[src/rtl/ddr4_cmd_sequencer_if.sv]
// Request, command and completion signals between the request queue, the
// DDR4 command sequencer and the command consumer.
interface ddr4_cmd_sequencer_if;
  logic        req_valid;
  logic        req_ready;
  logic [1:0]  req_op;
  logic [31:0] req_addr;
  logic        cmd_valid;
  logic [2:0]  cmd;
  logic [1:0]  cmd_bg;
  logic [1:0]  cmd_bank;
  logic [13:0] cmd_row;
  logic [10:0] cmd_col;
  logic        done_valid;
  logic [1:0]  done_op;

  modport master (
    output req_valid, req_op, req_addr,
    input  req_ready, cmd_valid, cmd, cmd_bg, cmd_bank, cmd_row, cmd_col,
           done_valid, done_op
  );

  modport slave (
    input  req_valid, req_op, req_addr,
    output req_ready, cmd_valid, cmd, cmd_bg, cmd_bank, cmd_row, cmd_col,
           done_valid, done_op
  );
endinterface

[src/rtl/ddr4_cmd_sequencer.sv]
// DDR4 command sequencer: one request at a time, open-page policy, per-bank
// row tracking and timing windows.
//
// state  | meaning
// -------+--------------------------------------------------------------
// IDLE   | req_ready=1, waiting for a request
// EVAL   | request latched; hit/miss/closed decided combinationally and
//        | the first command may issue in this same cycle
// PRE    | waiting for pre_cnt of the target bank, then PRE
// ACT    | waiting for act_cnt of the target bank, then ACT
// COL    | waiting for col_cnt and ccd_cnt, then RD/WR
// WAIT   | counting down the data phase, then done pulse
//
// Counters hold "cycles remaining minus one": a command registered at edge t
// that must be followed N cycles later loads N-1, so the counter reads 0 in
// the cycle before edge t+N, when the dependent command is decided.
module ddr4_cmd_sequencer #(
  parameter int TRCD   = 24,
  parameter int TRP    = 24,
  parameter int TRAS   = 52,
  parameter int TCL    = 24,
  parameter int TCWL   = 20,
  parameter int TBURST = 4,
  parameter int TWR    = 20,
  parameter int TCCD_L = 8,
  parameter int CW     = 8
) (
  input  logic                  clk,
  input  logic                  rst_n,
  ddr4_cmd_sequencer_if.slave   bus
);

  localparam logic [CW-1:0] RCD_M1     = CW'(TRCD - 1);
  localparam logic [CW-1:0] RP_M1      = CW'(TRP - 1);
  localparam logic [CW-1:0] RAS_M1     = CW'(TRAS - 1);
  localparam logic [CW-1:0] CCD_M1     = CW'(TCCD_L - 1);
  localparam logic [CW-1:0] RD_PRE_M1  = CW'(TBURST - 1);
  localparam logic [CW-1:0] WR_PRE_M1  = CW'(TCWL + TBURST + TWR - 1);
  localparam logic [CW-1:0] RD_WAIT_M1 = CW'(TCL + TBURST - 1);
  localparam logic [CW-1:0] WR_WAIT_M1 = CW'(TCWL + TBURST - 1);

  localparam logic [2:0] CMD_NOP = 3'd0;
  localparam logic [2:0] CMD_ACT = 3'd1;
  localparam logic [2:0] CMD_RD  = 3'd2;
  localparam logic [2:0] CMD_WR  = 3'd3;
  localparam logic [2:0] CMD_PRE = 3'd4;

  typedef enum logic [2:0] {S_IDLE, S_EVAL, S_PRE, S_ACT, S_COL, S_WAIT} state_t;

  state_t        state_q, state_d, phase;
  logic [1:0]    op_q;
  logic [13:0]   row_q;
  logic [10:0]   col_q;
  logic [3:0]    bidx_q;
  logic [15:0]   open_q;
  logic [13:0]   open_row_q [16];
  logic [CW-1:0] pre_cnt_q [16];
  logic [CW-1:0] act_cnt_q [16];
  logic [CW-1:0] col_cnt_q [16];
  logic [CW-1:0] ccd_cnt_q, wait_cnt_q;
  logic          accept, issue_pre, issue_act, issue_col, finish, is_wr;

  logic          cmd_valid_q, done_valid_q;
  logic [2:0]    cmd_q;
  logic [1:0]    cmd_bg_q, cmd_bank_q, done_op_q;
  logic [13:0]   cmd_row_q;
  logic [10:0]   cmd_col_q;

  logic          unused_addr;
  assign unused_addr = ^bus.req_addr[2:0];

  function automatic logic [CW-1:0] dec(input logic [CW-1:0] v);
    return (v == '0) ? '0 : v - CW'(1);
  endfunction

  function automatic logic [CW-1:0] cnt_max(input logic [CW-1:0] a, input logic [CW-1:0] b);
    return (a > b) ? a : b;
  endfunction

  assign is_wr = (op_q == 2'd1);

  // Next state and issue decisions; EVAL folds into PRE/ACT/COL in place.
  always_comb begin
    accept    = bus.req_valid && (state_q == S_IDLE);
    phase     = state_q;
    state_d   = state_q;
    issue_pre = 1'b0;
    issue_act = 1'b0;
    issue_col = 1'b0;
    finish    = 1'b0;
    if (state_q == S_EVAL) begin
      if (open_q[bidx_q]) phase = (open_row_q[bidx_q] == row_q) ? S_COL : S_PRE;
      else                phase = S_ACT;
    end
    case (phase)
      S_IDLE: if (accept) state_d = S_EVAL;
      S_PRE: begin
        state_d = S_PRE;
        if (pre_cnt_q[bidx_q] == '0) begin
          issue_pre = 1'b1;
          state_d   = S_ACT;
        end
      end
      S_ACT: begin
        state_d = S_ACT;
        if (act_cnt_q[bidx_q] == '0) begin
          issue_act = 1'b1;
          state_d   = S_COL;
        end
      end
      S_COL: begin
        state_d = S_COL;
        if (col_cnt_q[bidx_q] == '0 && ccd_cnt_q == '0) begin
          issue_col = 1'b1;
          state_d   = S_WAIT;
        end
      end
      S_WAIT: begin
        if (wait_cnt_q == '0) begin
          finish  = 1'b1;
          state_d = S_IDLE;
        end
      end
      default: state_d = S_IDLE;
    endcase
  end

  // State register.
  always_ff @(posedge clk or negedge rst_n) begin
    if (!rst_n) state_q <= S_IDLE;
    else        state_q <= state_d;
  end

  // Latch the accepted request in decoded form.
  always_ff @(posedge clk or negedge rst_n) begin
    if (!rst_n) begin
      op_q   <= '0;
      row_q  <= '0;
      col_q  <= '0;
      bidx_q <= '0;
    end else if (accept) begin
      op_q   <= bus.req_op;
      row_q  <= bus.req_addr[31:18];
      col_q  <= {bus.req_addr[17:10], bus.req_addr[5:3]};
      bidx_q <= {bus.req_addr[7:6], bus.req_addr[9:8]};
    end
  end

  // Per-bank open rows and timing windows; all banks count down every cycle.
  always_ff @(posedge clk or negedge rst_n) begin
    if (!rst_n) begin
      open_q <= '0;
      for (int i = 0; i < 16; i++) begin
        open_row_q[i] <= '0;
        pre_cnt_q[i]  <= '0;
        act_cnt_q[i]  <= '0;
        col_cnt_q[i]  <= '0;
      end
    end else begin
      for (int i = 0; i < 16; i++) begin
        pre_cnt_q[i] <= dec(pre_cnt_q[i]);
        act_cnt_q[i] <= dec(act_cnt_q[i]);
        col_cnt_q[i] <= dec(col_cnt_q[i]);
      end
      if (issue_pre) begin
        open_q[bidx_q]    <= 1'b0;
        act_cnt_q[bidx_q] <= RP_M1;
      end
      if (issue_act) begin
        open_q[bidx_q]     <= 1'b1;
        open_row_q[bidx_q] <= row_q;
        col_cnt_q[bidx_q]  <= RCD_M1;
        pre_cnt_q[bidx_q]  <= RAS_M1;
      end
      if (issue_col)
        pre_cnt_q[bidx_q] <= cnt_max(dec(pre_cnt_q[bidx_q]), is_wr ? WR_PRE_M1 : RD_PRE_M1);
    end
  end

  // Column-to-column spacing and data-phase countdown.
  always_ff @(posedge clk or negedge rst_n) begin
    if (!rst_n) begin
      ccd_cnt_q  <= '0;
      wait_cnt_q <= '0;
    end else begin
      ccd_cnt_q  <= issue_col ? CCD_M1 : dec(ccd_cnt_q);
      wait_cnt_q <= issue_col ? (is_wr ? WR_WAIT_M1 : RD_WAIT_M1) : dec(wait_cnt_q);
    end
  end

  // Registered command and completion outputs; fields are zero when idle.
  always_ff @(posedge clk or negedge rst_n) begin
    if (!rst_n) begin
      cmd_valid_q  <= 1'b0;
      cmd_q        <= CMD_NOP;
      cmd_bg_q     <= '0;
      cmd_bank_q   <= '0;
      cmd_row_q    <= '0;
      cmd_col_q    <= '0;
      done_valid_q <= 1'b0;
      done_op_q    <= '0;
    end else begin
      cmd_valid_q  <= issue_pre | issue_act | issue_col;
      cmd_q        <= issue_pre ? CMD_PRE :
                      issue_act ? CMD_ACT :
                      issue_col ? (is_wr ? CMD_WR : CMD_RD) : CMD_NOP;
      cmd_bg_q     <= (issue_pre | issue_act | issue_col) ? bidx_q[3:2] : 2'd0;
      cmd_bank_q   <= (issue_pre | issue_act | issue_col) ? bidx_q[1:0] : 2'd0;
      cmd_row_q    <= issue_act ? row_q : 14'd0;
      cmd_col_q    <= issue_col ? col_q : 11'd0;
      done_valid_q <= finish;
      done_op_q    <= finish ? op_q : 2'd0;
    end
  end

  assign bus.req_ready  = (state_q == S_IDLE);
  assign bus.cmd_valid  = cmd_valid_q;
  assign bus.cmd        = cmd_q;
  assign bus.cmd_bg     = cmd_bg_q;
  assign bus.cmd_bank   = cmd_bank_q;
  assign bus.cmd_row    = cmd_row_q;
  assign bus.cmd_col    = cmd_col_q;
  assign bus.done_valid = done_valid_q;
  assign bus.done_op    = done_op_q;

endmodule

[src/flat_wrapper.sv]
// flat-port wrapper written by rule: the top's interface ports become plain ports
module ddr4_cmd_sequencer_flat 
#(
  parameter int TRCD   = 24,
  parameter int TRP    = 24,
  parameter int TRAS   = 52,
  parameter int TCL    = 24,
  parameter int TCWL   = 20,
  parameter int TBURST = 4,
  parameter int TWR    = 20,
  parameter int TCCD_L = 8,
  parameter int CW     = 8
)
  (clk, rst_n, bus_req_valid, bus_req_op, bus_req_addr, bus_req_ready, bus_cmd_valid, bus_cmd, bus_cmd_bg, bus_cmd_bank, bus_cmd_row, bus_cmd_col, bus_done_valid, bus_done_op);
  ddr4_cmd_sequencer_if bus_i ();
  input  logic clk;
  input  logic rst_n;
  input wire logic [$bits(bus_i.req_valid)-1:0] bus_req_valid;
  input wire logic [$bits(bus_i.req_op)-1:0] bus_req_op;
  input wire logic [$bits(bus_i.req_addr)-1:0] bus_req_addr;
  output wire logic [$bits(bus_i.req_ready)-1:0] bus_req_ready;
  output wire logic [$bits(bus_i.cmd_valid)-1:0] bus_cmd_valid;
  output wire logic [$bits(bus_i.cmd)-1:0] bus_cmd;
  output wire logic [$bits(bus_i.cmd_bg)-1:0] bus_cmd_bg;
  output wire logic [$bits(bus_i.cmd_bank)-1:0] bus_cmd_bank;
  output wire logic [$bits(bus_i.cmd_row)-1:0] bus_cmd_row;
  output wire logic [$bits(bus_i.cmd_col)-1:0] bus_cmd_col;
  output wire logic [$bits(bus_i.done_valid)-1:0] bus_done_valid;
  output wire logic [$bits(bus_i.done_op)-1:0] bus_done_op;
  assign bus_i.req_valid = bus_req_valid;
  assign bus_i.req_op = bus_req_op;
  assign bus_i.req_addr = bus_req_addr;
  assign bus_req_ready = bus_i.req_ready;
  assign bus_cmd_valid = bus_i.cmd_valid;
  assign bus_cmd = bus_i.cmd;
  assign bus_cmd_bg = bus_i.cmd_bg;
  assign bus_cmd_bank = bus_i.cmd_bank;
  assign bus_cmd_row = bus_i.cmd_row;
  assign bus_cmd_col = bus_i.cmd_col;
  assign bus_done_valid = bus_i.done_valid;
  assign bus_done_op = bus_i.done_op;
  ddr4_cmd_sequencer #(.TRCD(TRCD), .TRP(TRP), .TRAS(TRAS), .TCL(TCL), .TCWL(TCWL), .TBURST(TBURST), .TWR(TWR), .TCCD_L(TCCD_L), .CW(CW)) u_core (.clk(clk), .rst_n(rst_n), .bus(bus_i));
endmodule
[config.mk]
export PLATFORM = asap7
export DESIGN_NAME = ddr4_cmd_sequencer_flat
export DESIGN_NICKNAME = d
export VERILOG_FILES = /design/src/rtl/ddr4_cmd_sequencer_if.sv /design/src/rtl/ddr4_cmd_sequencer.sv /design/src/flat_wrapper.sv
export SDC_FILE = /design/constraint.sdc
export NUM_CORES = 1
export LEC_CHECK = 0
export BUFFER_PORTS_ARGS = -buffer_cell BUFx2_ASAP7_75t_R
export CAP_MARGIN = 30
export CORE_ASPECT_RATIO = 1.2
export CORE_MARGIN = 0.75
export CORE_UTILIZATION = 31
export CORNER = TC
export CTS_BUF_LIST = BUFx2_ASAP7_75t_R
export DETAILED_ROUTE_END_ITERATION = 10
export SLEW_MARGIN = 0
export SYNTH_ARGS = -nofsm -noshare
export SYNTH_HDL_FRONTEND = slang
export SYNTH_SLANG_ARGS = --single-unit
[constraint.sdc]
# times in ps, capacitances in fF
create_clock -name clk -period 1280 [get_ports clk]
set_input_delay 64 -clock clk [delete_from_list [all_inputs] [get_ports clk]]
set_output_delay 64 -clock clk [all_outputs]
set_load 5 [all_outputs]
# == Yosys cells after proc, flatten, opt, wreduce, memory -nomap -nowiden ==
# Cells that the tools add are included.
# classes
addsub,51
n_lt_le_gt_ge,5
eq_ne,9
n_mux,110
n_bitwise,14
n_reduce_logical,60
# op_table
op,n
128-bit 2-to-1 mux,4
8-bit 2-to-1 mux,61
8-bit zero test,53
8-bit by 1-bit subtractor with 8-bit output (second input constant),51
224-bit bitwise mux,1
64-bit bitwise AND,3
64-bit bitwise OR,3
128-bit bitwise mux,1
64-bit inverter,2
8-bit binary-select mux with 4-bit select,3
14-bit binary-select mux with 4-bit select,1
14-bit demux with 4-bit select,1
14-bit 2-to-1 mux,4
8-bit demux with 4-bit select,1
16-bit 2-to-1 mux,2
3-bit 2-to-1 mux,9
16-bit bitwise AND,1
16-bit inverter,1
16-bit bitwise OR,1
3-bit one-hot mux with 5 select lines,1
14-bit == test,1
1-bit 2-to-1 mux,13
11-bit 2-to-1 mux,1
8-bit greater-than comparator,1
19 further kinds,29
# totals
regBits,710
output_inout_bits,37

# == Logic depth before layout (Yosys ltp) ==
# Gate-level depths: netlist of the first run.
# logic_depth
depth_word,13
ltp_mapped,16
ltp_nobuf,12

# == Worst setup path before layout of the first run ==
# No wires, ideal clock.
# synth_path
path_type,flip-flop to flip-flop
startpoint,reg u_core.bidx_q[0]
endpoint,reg u_core.pre_cnt_q[32] (netlist name)
setup_time_ps,18.8
arrival_time_ps,479.9
t_required_ps,1261.2
path_slack_ps,781.4
stages_incl_launch_ff,14
path_cell_list,DFFASRHQNx1 BUFx6f BUFx4f BUFx2 OA211x2 OR4x1 XOR2x2 AO31x2 AND5x1 AO21x2 BUFx3 AND5x2 OA21x2 OA21x2
# synth_via
elab_chain_cells,13
elab_cells_between_ends,42
classes_between,add/sub: 1; order compare: 3; eq/ne: 3; mux: 28; bitwise: 2; reduce/logical: 5
# synth_rtl
element,line,source
from (decl),ddr4_cmd_sequencer.sv:54,logic [3:0] bidx_q;
from (signal assigned),ddr4_cmd_sequencer.sv:145,"bidx_q <= {bus.req_addr[7:6], bus.req_addr[9:8]};"
branches (longest 12 deep; another with 8-bit by 1-bit subtractor with 8-bit output),n/a,
128-bit 2-to-1 mux *,ddr4_cmd_sequencer.sv:175,if (issue_col)
"to (signal, indexed assignment)",ddr4_cmd_sequencer.sv:161,pre_cnt_q[i] <= dec(pre_cnt_q[i]);
"to (signal, indexed assignment)",ddr4_cmd_sequencer.sv:176,"pre_cnt_q[bidx_q] <= cnt_max(dec(pre_cnt_q[bidx_q]), is_wr ? WR_PRE_M1 : RD_PRE_M1);"
to (decl),ddr4_cmd_sequencer.sv:57,logic [CW-1:0] pre_cnt_q [16];
# Every way passes the cells marked *. The select of a mux whose other input is x is not followed.
# A chain may end at the register's enable or synchronous reset.

# == Worst setup path after layout of the first run ==
# layout_path
startpoint,reg u_core.bidx_q[0]
endpoint,reg u_core.pre_cnt_q[59] (netlist name)
# Same word-level chain as after synthesis.

==> flow_summary.json, run 1 <==
{
  "fin_crit_sh": 0.721,
  "drv_slew": 0,
  "grtUsageTotal": 0.0857,
  "clkTransAtPathRegs_ps": 24,
  "yosysTopAreaCell": "DFFASRHQNx1",
  "drtPass1Iterations": 4,
  "yosysMostFrequentCell": "DFFASRHQNx1",
  "relSlewSlack": 0.0791,
  "synth_cell_types": 50,
  "timing.final.ws_setup_ps": 357,
  "netlist_instances": 3826,
  "netlist.area_leader.share": 0.476,
  "synthFlopType": "DFFASRHQNx1",
  "fin_skew_ps": 19.6,
  "grt_overflow": 0,
  "ys_seq_area_frac": 0.476,
  "cts_htree_levels": 4,
  "powerDensity_mw_per_mm2": 5480,
  "hold_class": "primary input to asynchronous set/reset pin",
  "max_stage_delay_ps": 133,
  "synth_async_sr_flop_share": 1.00,
  "place_worst_setup_slack_ps": 372,
  "crit_type": "flop to flop",
  "cts_buffer_depth": 3,
  "area_growth_pct": 12.4,
  "whs_ps": 26.9,
  "p_comb_frac": 0.536,
  "hold_violations": 0,
  "synth_area_leaders": "DFFASRHQNx1 (48%), NAND2x1 (7.1%), OA21x2 (5.6%)",
  "cts_sinks": 710,
  "port_buffers": 70,
  "crit_path_end_kind": "flop",
  "syn_avg_cell_area_um2": 0.148,
  "cts_buffers": 134,
  "fmax_mhz": 1080,
  "dp_cells": 4885,
  "ys_warn_count": 1,
  "first_global_vias": 36035,
  "dieArea_mm2": 0.00196,
  "ff2ff_setup_slack_ps": 357,
  "antennaDiodeCount": 0,
  "p_leak_nw": 422,
  "rr_endpoint": "u_core.pre_cnt_q[59]$_DFF_PN0_",
  "power_frac_clock": 0.121,
  "switchingPower_mw": 1.46,
  "crit_slowest_cell": "DFFASRHQNx1",
  "grt_util_m4": 0.0183,
  "die_h_um": 48.3,
  "insertion_delay_ps": 155,
  "cts_tree": "built",
  "start_util": 0.311,
  "peakVddDrop_uv": 2080,
  "critical-path-top-delay-family": "simple AND/OR/NAND/NOR gates",
  "reg2reg_depth": 13,
  "die_w_um": 40.5,
  "fin_crit_ps": 923,
  "timing.rr.start": "u_core.bidx_q[0]$_DFFE_PN0P_",
  "ant_nets": 0,
  "setup_viol": 0,
  "postLayoutCoreUtil": 0.349,
  "ys_ff_latch": 710,
  "row_count": 173,
  "grt_pass1_wl_mm": 20.9,
  "wl_per_cell_um": 2.66,
  "synthTopCellsByCount": "DFFASRHQNx1 (710), NAND2x1 (457), OA21x2 (311), INVx1 (303), AO21x1 (284)",
  "cts_root_buf": "BUFx2",
  "gr-max-usage-layer": "M2",
  "cp_cell_sequence": "INVx3 -> BUFx3 -> AND2x2 -> AND2x2 -> AOI22x1 -> AND3x1 -> AND5x1 -> BUFx3 -> AND2x2 -> NAND2x1 -> OA211x2 -> OA21x2 -> AO21x1",
  "outcome": "complete, no violations",
  "p_seq_frac": 0.343,
  "nets": 4836,
  "routed_wl_mm": 14.2,
  "viasPerCell": 7.64,
  "m3_usage": 0.186,
  "cp.depth": 13,
  "tightest_slew_ps": 295,
  "critPathMaxFanout": 31,
  "crit_path_frequent_cell": "AND2x2",
  "coreArea_mm2": 0.00182,
  "drc": 0,
  "netlist_area_um2": 566,
  "internal_power_mw": 2.02,
  "grt_setup_unrepaired": "false",
  "fin_setup_tns_ps": 0,
  "vias": 40732,
  "cp_num_buf_inv": 3,
  "gp_congestion": 0.579,
  "grt_max_degree": 109,
  "crit_arrival_ps": 1063,
  "cp-start-kind": "flop",
  "final_cells": 5333,
  "m2_usage": 0.192,
  "crit_required_ps": 1421,
  "swShare": 0.421,
  "hpwl_mm": 9.05,
  "first_iter_violations": 1185,
  "drive_gt1_frac": 0.318,
  "drv_cap": 0,
  "ios": 74
}
==> through the flow <==
stage / area (um2) / total power [mW]
2_1_floorplan: 597 / 2.77
3_3_place_gp: 603 / 3.01
3_5_place_dp: 603 / 3.03
4_1_cts: 634 / 3.47
5_1_grt: 636 / 3.61
6_report: 636 / 3.48
==> registers in the layout (all words and copies together) (netlist names), 2 cells and up <==
name,count
u_core.act_cnt_q,128
u_core.bidx_q,4
u_core.bus.cmd,3
u_core.bus.cmd_bank,2
u_core.bus.cmd_bg,2
u_core.bus.cmd_col,11
u_core.bus.cmd_row,14
u_core.bus.done_op,2
u_core.ccd_cnt_q,8
u_core.col_cnt_q,128
u_core.col_q,11
u_core.op_q,2
u_core.open_q,16
u_core.open_row_q,224
u_core.pre_cnt_q,128
u_core.row_q,14
u_core.state_q,3
u_core.wait_cnt_q,8
==> repair_timing <==
item | in CTS | in global routing
endpoints found under the hold margin | 221 | 41
resized for setup | 0 | 0
hold buffers | 193 | 17
setup buffers | 0 | 0
==> power groups by stage <==
stage | Sequential (mW) | Clock [mW] | Combinational [mW]
global route | 1.21 | 0.458 | 1.94
global placement | 1.21 | 0 | 1.80
CTS | 1.19 | 0.430 | 1.85
detailed placement | 1.21 | 0 | 1.82
finish | 1.19 | 0.422 | 1.86
floorplan | 1.16 | 0 | 1.60
==> area by class of cell <==
cell class / count / area [um2]
Clock buffer: 187 / 13.6
Clock inverter: 50 / 3.41
Fill cell: 8562 / 1180
Inverter: 306 / 13.5
Multi-Input combinational cell: 2601 / 266
Sequential cell: 710 / 269
Tap cell: 433 / 12.6
Tie cell: 710 / 31.1
Timing Repair Buffer: 336 / 26.1
==> worst max-delay path by stage <==
stage,startpoint,end
after detailed placement,u_core.bidx_q[0]$_DFFE_PN0P_,u_core.pre_cnt_q[59]$_DFF_PN0_
after CTS,u_core.bidx_q[0]$_DFFE_PN0P_,u_core.pre_cnt_q[59]$_DFF_PN0_
after global routing,u_core.bidx_q[0]$_DFFE_PN0P_,u_core.pre_cnt_q[59]$_DFF_PN0_
after floorplan,u_core.bidx_q[0]$_DFFE_PN0P_,u_core.pre_cnt_q[32]$_DFF_PN0_
after global placement,u_core.bidx_q[0]$_DFFE_PN0P_,u_core.pre_cnt_q[59]$_DFF_PN0_
final,u_core.bidx_q[0]$_DFFE_PN0P_,u_core.pre_cnt_q[59]$_DFF_PN0_
==> metal layers <==
layer,wire (um),up-vias
M1,-,14375
M2,5220,23845
M3,7400,2223
M4,1220,289
M5,340,0
M6,0,0
M7,0,-
==> worst reg2reg max path: cells and delay by family (launching register included) <==
| family | cells | stage delay [ps] |
|---|---|---|
| AO/OA/AOI/OAI | 4 | 160 |
| AND/OR/NAND/NOR | 6 | 382 |
| buffers and inverters | 3 | 240 |
| flip-flops | 1 | 133 |
==> cells in the final DEF (no fill, tap or decap), types with 23 or more instances in the layout <==
| cell type | instances |
|---|---|
| INVx2 | 38 |
| AND3x1 | 221 |
| AND4x1 | 31 |
| OA21x2 | 311 |
| TIEHIx1 | 710 |
| XNOR2x2 | 103 |
| XOR2x2 | 23 |
| BUFx3 | 49 |
| OA211x2 | 241 |
| OR2x2 | 66 |
| AND2x2 | 178 |
| NOR2x1 | 190 |
| INVx1 | 302 |
| AO21x1 | 284 |
| OR3x1 | 104 |
| BUFx2 | 466 |
| AOI21x1 | 161 |
| NAND2x1 | 457 |
| DFFASRHQNx1 | 710 |
| OAI21x1 | 42 |
==> logic make-up after synthesis <==
| kind of cell | after synthesis | synth area share |
|---|---|---|
| compound gates | 1147 | 0.222 |
| xor+xnor | 126 | 0.0357 |
| buf+inv | 514 | 0.0533 |
| flops | 710 | 0.476 |
| other cells | 1 | 0.0000773 |
| simple gates | 1328 | 0.213 |
No activity file was read; power rests on OpenSTA's default activity.
==> run 2, diff against run 1 <==
Clock period 1280 ps to 770 ps, I/O delays scaled along.
==> flow_summary.json, run 2 (synthesis results as in run 1) <==
{
  "start_util": 0.311,
  "vias": 40679,
  "antennaDiodeCount": 0,
  "critical-path-top-delay-family": "compound AO/OA/AOI/OAI gates",
  "gp_congestion": 0.601,
  "port_buffers": 70,
  "viasPerCell": 7.55,
  "ios": 74,
  "place_area_um2": 606,
  "swShare": 0.419,
  "max_stage_delay_ps": 81,
  "power_frac_clock": 0.117,
  "power_mw": 5.80,
  "multi_input_area_um2": 266,
  "drv_cap": 0,
  "hold_violations": 0,
  "drive_gt1_frac": 0.325,
  "wl_per_cell_um": 2.62,
  "grt_pass1_wl_mm": 20.9,
  "final-seq-area_um2": 269,
  "regMostFlops": "u_core.open_row_q",
  "crit_type": "flop to flop",
  "tightest_slew_ps": 271,
  "fill_cells": 8547,
  "cp_cell_sequence": "BUFx6f -> BUFx6f -> OA211x2 -> AO21x1 -> AO32x1 -> OR5x1 -> OAI21x1 -> AND5x2 -> AO21x2 -> NAND2x2 -> BUFx3 -> OA211x2 -> AO21x1",
  "coreArea_mm2": 0.00182,
  "cts_tree": "built",
  "first_global_vias": 36151,
  "drv_slew": 0,
  "crit_required_ps": 905,
  "routed_wl_mm": 14.1,
  "nets": 4898,
  "cp_num_buf_inv": 3,
  "p_seq_frac": 0.343,
  "cts_buffers": 133,
  "fin_area_um2": 641,
  "fin_crit_ps": 769,
  "most-common-layout-cells": "DFFASRHQNx1 (710), TIEHIx1 (710), BUFx2 (498), NAND2x1 (457), OA21x2 (311)",
  "die_w_um": 40.5,
  "cts_sinks": 710,
  "fin_setup_tns_ps": 0,
  "drc": 0,
  "p_comb_frac": 0.540,
  "first_iter_violations": 803,
  "fin_skew_ps": 16.8,
  "critPathMaxFanout": 72,
  "grt_setup_unrepaired": "false",
  "peakVddDrop_uv": 5590,
  "p_leak_nw": 430,
  "cts_root_buf": "BUFx2",
  "largest_reg_flops": 224,
  "internal_power_mw": 3.37,
  "setup_viol": 0,
  "hpwl_mm": 9.31,
  "insertion_delay_ps": 151,
  "fin_crit_sh": 0.999,
  "dieArea_mm2": 0.00196,
  "grt_max_degree": 154,
  "crit_path_end_kind": "flop",
  "switchingPower_mw": 2.43,
  "hold_class": "primary input to flop",
  "relSlewSlack": 0.153,
  "cp-start-kind": "flop",
  "fmax_mhz": 1300,
  "outcome": "complete, no violations",
  "ant_nets": 0,
  "crit_slowest_cell": "DFFASRHQNx1",
  "clkTransAtPathRegs_ps": 26,
  "grtUsageTotal": 0.0853,
  "grt_overflow": 0,
  "crit_arrival_ps": 904,
  "cts_buffer_depth": 3,
  "drtPass1Iterations": 4,
  "postCtsSetupBuffers": 0,
  "area_growth_pct": 13.4,
  "die_h_um": 48.3,
  "cts_htree_levels": 4,
  "row_count": 173,
  "powerDensity_mw_per_mm2": 9050
}
run 2: worst paths after layout:
path	from	end	cells after the start	slack, ps
worst max-delay path	u_core.bidx_q[0]$_DFFE_PN0P_	u_core.wait_cnt_q[2]$_DFF_PN0_	13	1
worst min-delay path	bus_req_addr[28]	u_core.row_q[10]$_DFFE_PN0P_	9	27
worst max register to register	u_core.bidx_q[0]$_DFFE_PN0P_	u_core.wait_cnt_q[2]$_DFF_PN0_	13	1
worst min register to register	u_core.col_cnt_q[111]$_DFF_PN0_	u_core.col_cnt_q[111]$_DFF_PN0_	1	54
max in group asynchronous	rst_n	u_core.col_cnt_q[15]$_DFF_PN0_	9	504
min in group asynchronous	rst_n	u_core.pre_cnt_q[62]$_DFF_PN0_	7	27
run 2: area by class of cell:
class	instances	area share
Multi-Input combinational cell	2601	0.415
Clock buffer	186	0.0211
Sequential cell	710	0.420
Inverter	306	0.0210
Timing Repair Buffer	399	0.0507
Tie cell	710	0.0484
Clock inverter	42	0.00425
Tap cell	433	0.0197
run 2: power groups by stage:
stage	Clock [mW]	Combinational (mW)	Sequential (mW)
2_1_floorplan	0	2.67	1.93
3_3_place_gp	0	3.02	2.01
3_5_place_dp	0	3.05	2.02
4_1_cts	0.693	3.10	1.99
5_1_grt	0.737	3.24	2.02
6_report	0.680	3.13	1.99
run 2: repair_timing:
item                       CTS  global route
hold endpoints to repair   362            26
hold buffers               228            16
setup endpoints to repair    0             0
run 2: worst register-to-register path, stage by stage, from the launching register on:
cell and delay (ps):
DFFASRHQNx1 81, BUFx6f 35, BUFx6f 38, OA211x2 152
AO21x1 30, AO32x1 34, OR5x1 53, OAI21x1 18
AND5x2 47, AO21x2 68, NAND2x2 21, BUFx3 61
OA211x2 90, AO21x1 23
run 2: metrics by stage:
stage	hold WS [ps]	util	cells	worst slack (ps)
2_1_floorplan	17.3	-	4535	271
3_3_place_gp	54.5	0.333	4913	87.3
3_5_place_dp	55.3	0.333	4913	85.9
4_1_cts	1.61	0.351	5369	69.3
5_1_grt	0.147	0.353	5387	13.7
6_report	26.9	0.353	5387	1.02
run 2: routing by layer:
layer	routed length, um	GRT usage	vias up
M7	0	0	-
M6	0	0	0
M5	325	0.0183	0
M4	1240	0.0168	264
M3	7400	0.186	2253
M2	5180	0.193	23671
M1	-	-	14491
==> run 3, diff against run 2 <==
Settings changed: BUFFER_PORTS_ARGS -buffer_cell BUFx2_ASAP7_75t_R to unset, DONT_BUFFER_PORTS set to 1, SLEW_MARGIN 0 to 20.
==> flow_summary.json, run 3 (synthesis results as in run 1) <==
{
  "grt_max_degree": 213,
  "vias": 40916,
  "die_w_um": 40.5,
  "cts_buffers": 132,
  "cts_tree": "built",
  "wl_per_cell_um": 2.65,
  "wirelength_m2_mm": 5.16,
  "reg2reg_depth": 12,
  "cp-start-kind": "flop",
  "crit_arrival_ps": 837,
  "port_buffers": 0,
  "crit_required_ps": 894,
  "postCtsSetupBuffers": 0,
  "fin_skew_ps": 18.8,
  "timing.rr.start": "u_core.bidx_q[1]$_DFFE_PN0P_",
  "most-common-layout-cells": "DFFASRHQNx1 (710), TIEHIx1 (710), BUFx2 (482), NAND2x1 (457), OA21x2 (311)",
  "p_leak_nw": 431,
  "whs_ps": 29.7,
  "ant_nets": 0,
  "peakVddDrop_uv": 4570,
  "hold_violations": 0,
  "cts_root_buf": "BUFx2",
  "outcome": "complete, no violations",
  "ff2ff_setup_slack_ps": 57,
  "coreArea_mm2": 0.00182,
  "first_iter_violations": 918,
  "routed_wl_mm": 14.2,
  "timing.final.ws_setup_ps": 56.6,
  "drive_gt1_frac": 0.321,
  "tightest_slew_ps": 246,
  "viasPerCell": 7.64,
  "dr_wl_m3_mm": 7.45,
  "ios": 74,
  "nets": 4870,
  "crit_path_end_kind": "flop",
  "start_util": 0.311,
  "crit_type": "flop to flop",
  "first_global_vias": 35898,
  "grt_setup_unrepaired": "false",
  "grt_overflow": 0,
  "dieArea_mm2": 0.00196,
  "drv_slew": 0,
  "critPathMaxFanout": 80,
  "cts_sinks": 710,
  "row_count": 173,
  "grt_pass1_wl_mm": 20.8,
  "regMostFlops": "u_core.open_row_q",
  "post_cts_resized": 0,
  "cp-endpoint": "u_core.act_cnt_q[43]$_DFF_PN0_",
  "startpoint": "u_core.bidx_q[1]$_DFFE_PN0P_",
  "place_worst_setup_slack_ps": 81.5,
  "gp_congestion": 0.586,
  "drc": 0,
  "area_growth_pct": 13.4,
  "insertion_delay_ps": 154,
  "largest_reg_flops": 224,
  "relSlewSlack": 0.232,
  "powerDensity_mw_per_mm2": 9130,
  "drtPass1Iterations": 6,
  "hold_buffers": 262,
  "die_h_um": 48.3,
  "fmax_mhz": 1400,
  "hold_class": "primary input to flop",
  "grtUsageTotal": 0.0853,
  "rr_endpoint": "u_core.act_cnt_q[43]$_DFF_PN0_",
  "cts_buffer_depth": 3,
  "wl_m4_mm": 1.20,
  "fin_crit_ps": 713,
  "clkTransAtPathRegs_ps": 27,
  "drv_cap": 0,
  "fin_setup_tns_ps": 0,
  "cts_htree_levels": 4,
  "hpwl_mm": 9.22,
  "setup_viol": 0,
  "antennaDiodeCount": 0,
  "fin_crit_sh": 0.927
}
run 3: changes by cell type in the layout (fill, tap and decap cells not counted), moves of 3 or more:
cell | before | now
BUFx2 | 498 | 482
BUFx24 | 2 | 9
BUFx3 | 65 | 55
INVx2 | 34 | 21
INVx3 | 6 | 3
INVx6 | 0 | 3
run 3: area by class of cell:
class / instances / area (um2)
Inverter: 306 / 13.5
Multi-Input combinational cell: 2601 / 266
Clock buffer: 192 / 14.0
Timing Repair Buffer: 372 / 32.6
Clock inverter: 30 / 2.42
Tie cell: 710 / 31.1
Tap cell: 433 / 12.6
Fill cell: 8509 / 1180
Sequential cell: 710 / 269
run 3: metrics by stage:
step / util / instance area, um2 / instances / total power [mW]
finish: 0.353 / 641 / 5354 / 5.86
detailed placement: 0.331 / 603 / 4839 / 5.04
global route: 0.353 / 641 / 5354 / 6.06
global placement: 0.331 / 602 / 4838 / 5.02
CTS: 0.351 / 638 / 5323 / 5.84
floorplan: - / 597 / 4535 / 4.60
run 3: critical path, stage by stage, from the launching register on:
cell	delay, ps
DFFASRHQNx1	72
BUFx10	46
NOR2x1	82
OA211x2	69
AO21x1	23
OA21x2	29
OR3x1	32
AOI221x1	35
AND4x1	48
AOI21x1	27
OA211x2	97
NAND2x1	52
OA211x2	36
run 3: worst min path at each step:
stage	start	endpoint	slack [ps]	cells after the start
final	bus_req_addr[7]	u_core.bidx_q[3]$_DFFE_PN0P_	30	9
after detailed placement	rst_n	u_core.bus.cmd_valid$_DFF_PN0_	21	0
after CTS	bus_req_addr[19]	u_core.row_q[1]$_DFFE_PN0P_	0.7	9
after floorplan	rst_n	u_core.act_cnt_q[0]$_DFF_PN0_	17	0
after global placement	rst_n	u_core.bus.cmd_valid$_DFF_PN0_	21	0
after global routing	bus_req_addr[31]	u_core.row_q[13]$_DFFE_PN0P_	0.6	9
run 3: report_power, final:
group | internal (mW) | switching (mW) | total [mW]
clock network | 0.259 | 0.430 | 0.689
registers | 1.56 | 0.420 | 1.98
logic | 1.59 | 1.60 | 3.19
run 3: metal layers:
metal,track usage,up-vias
M4,0.0172,284
M5,0.0201,2
M3,0.185,2346
M2,0.191,23854
M1,-,14430
M6,0,0
M7,0,-
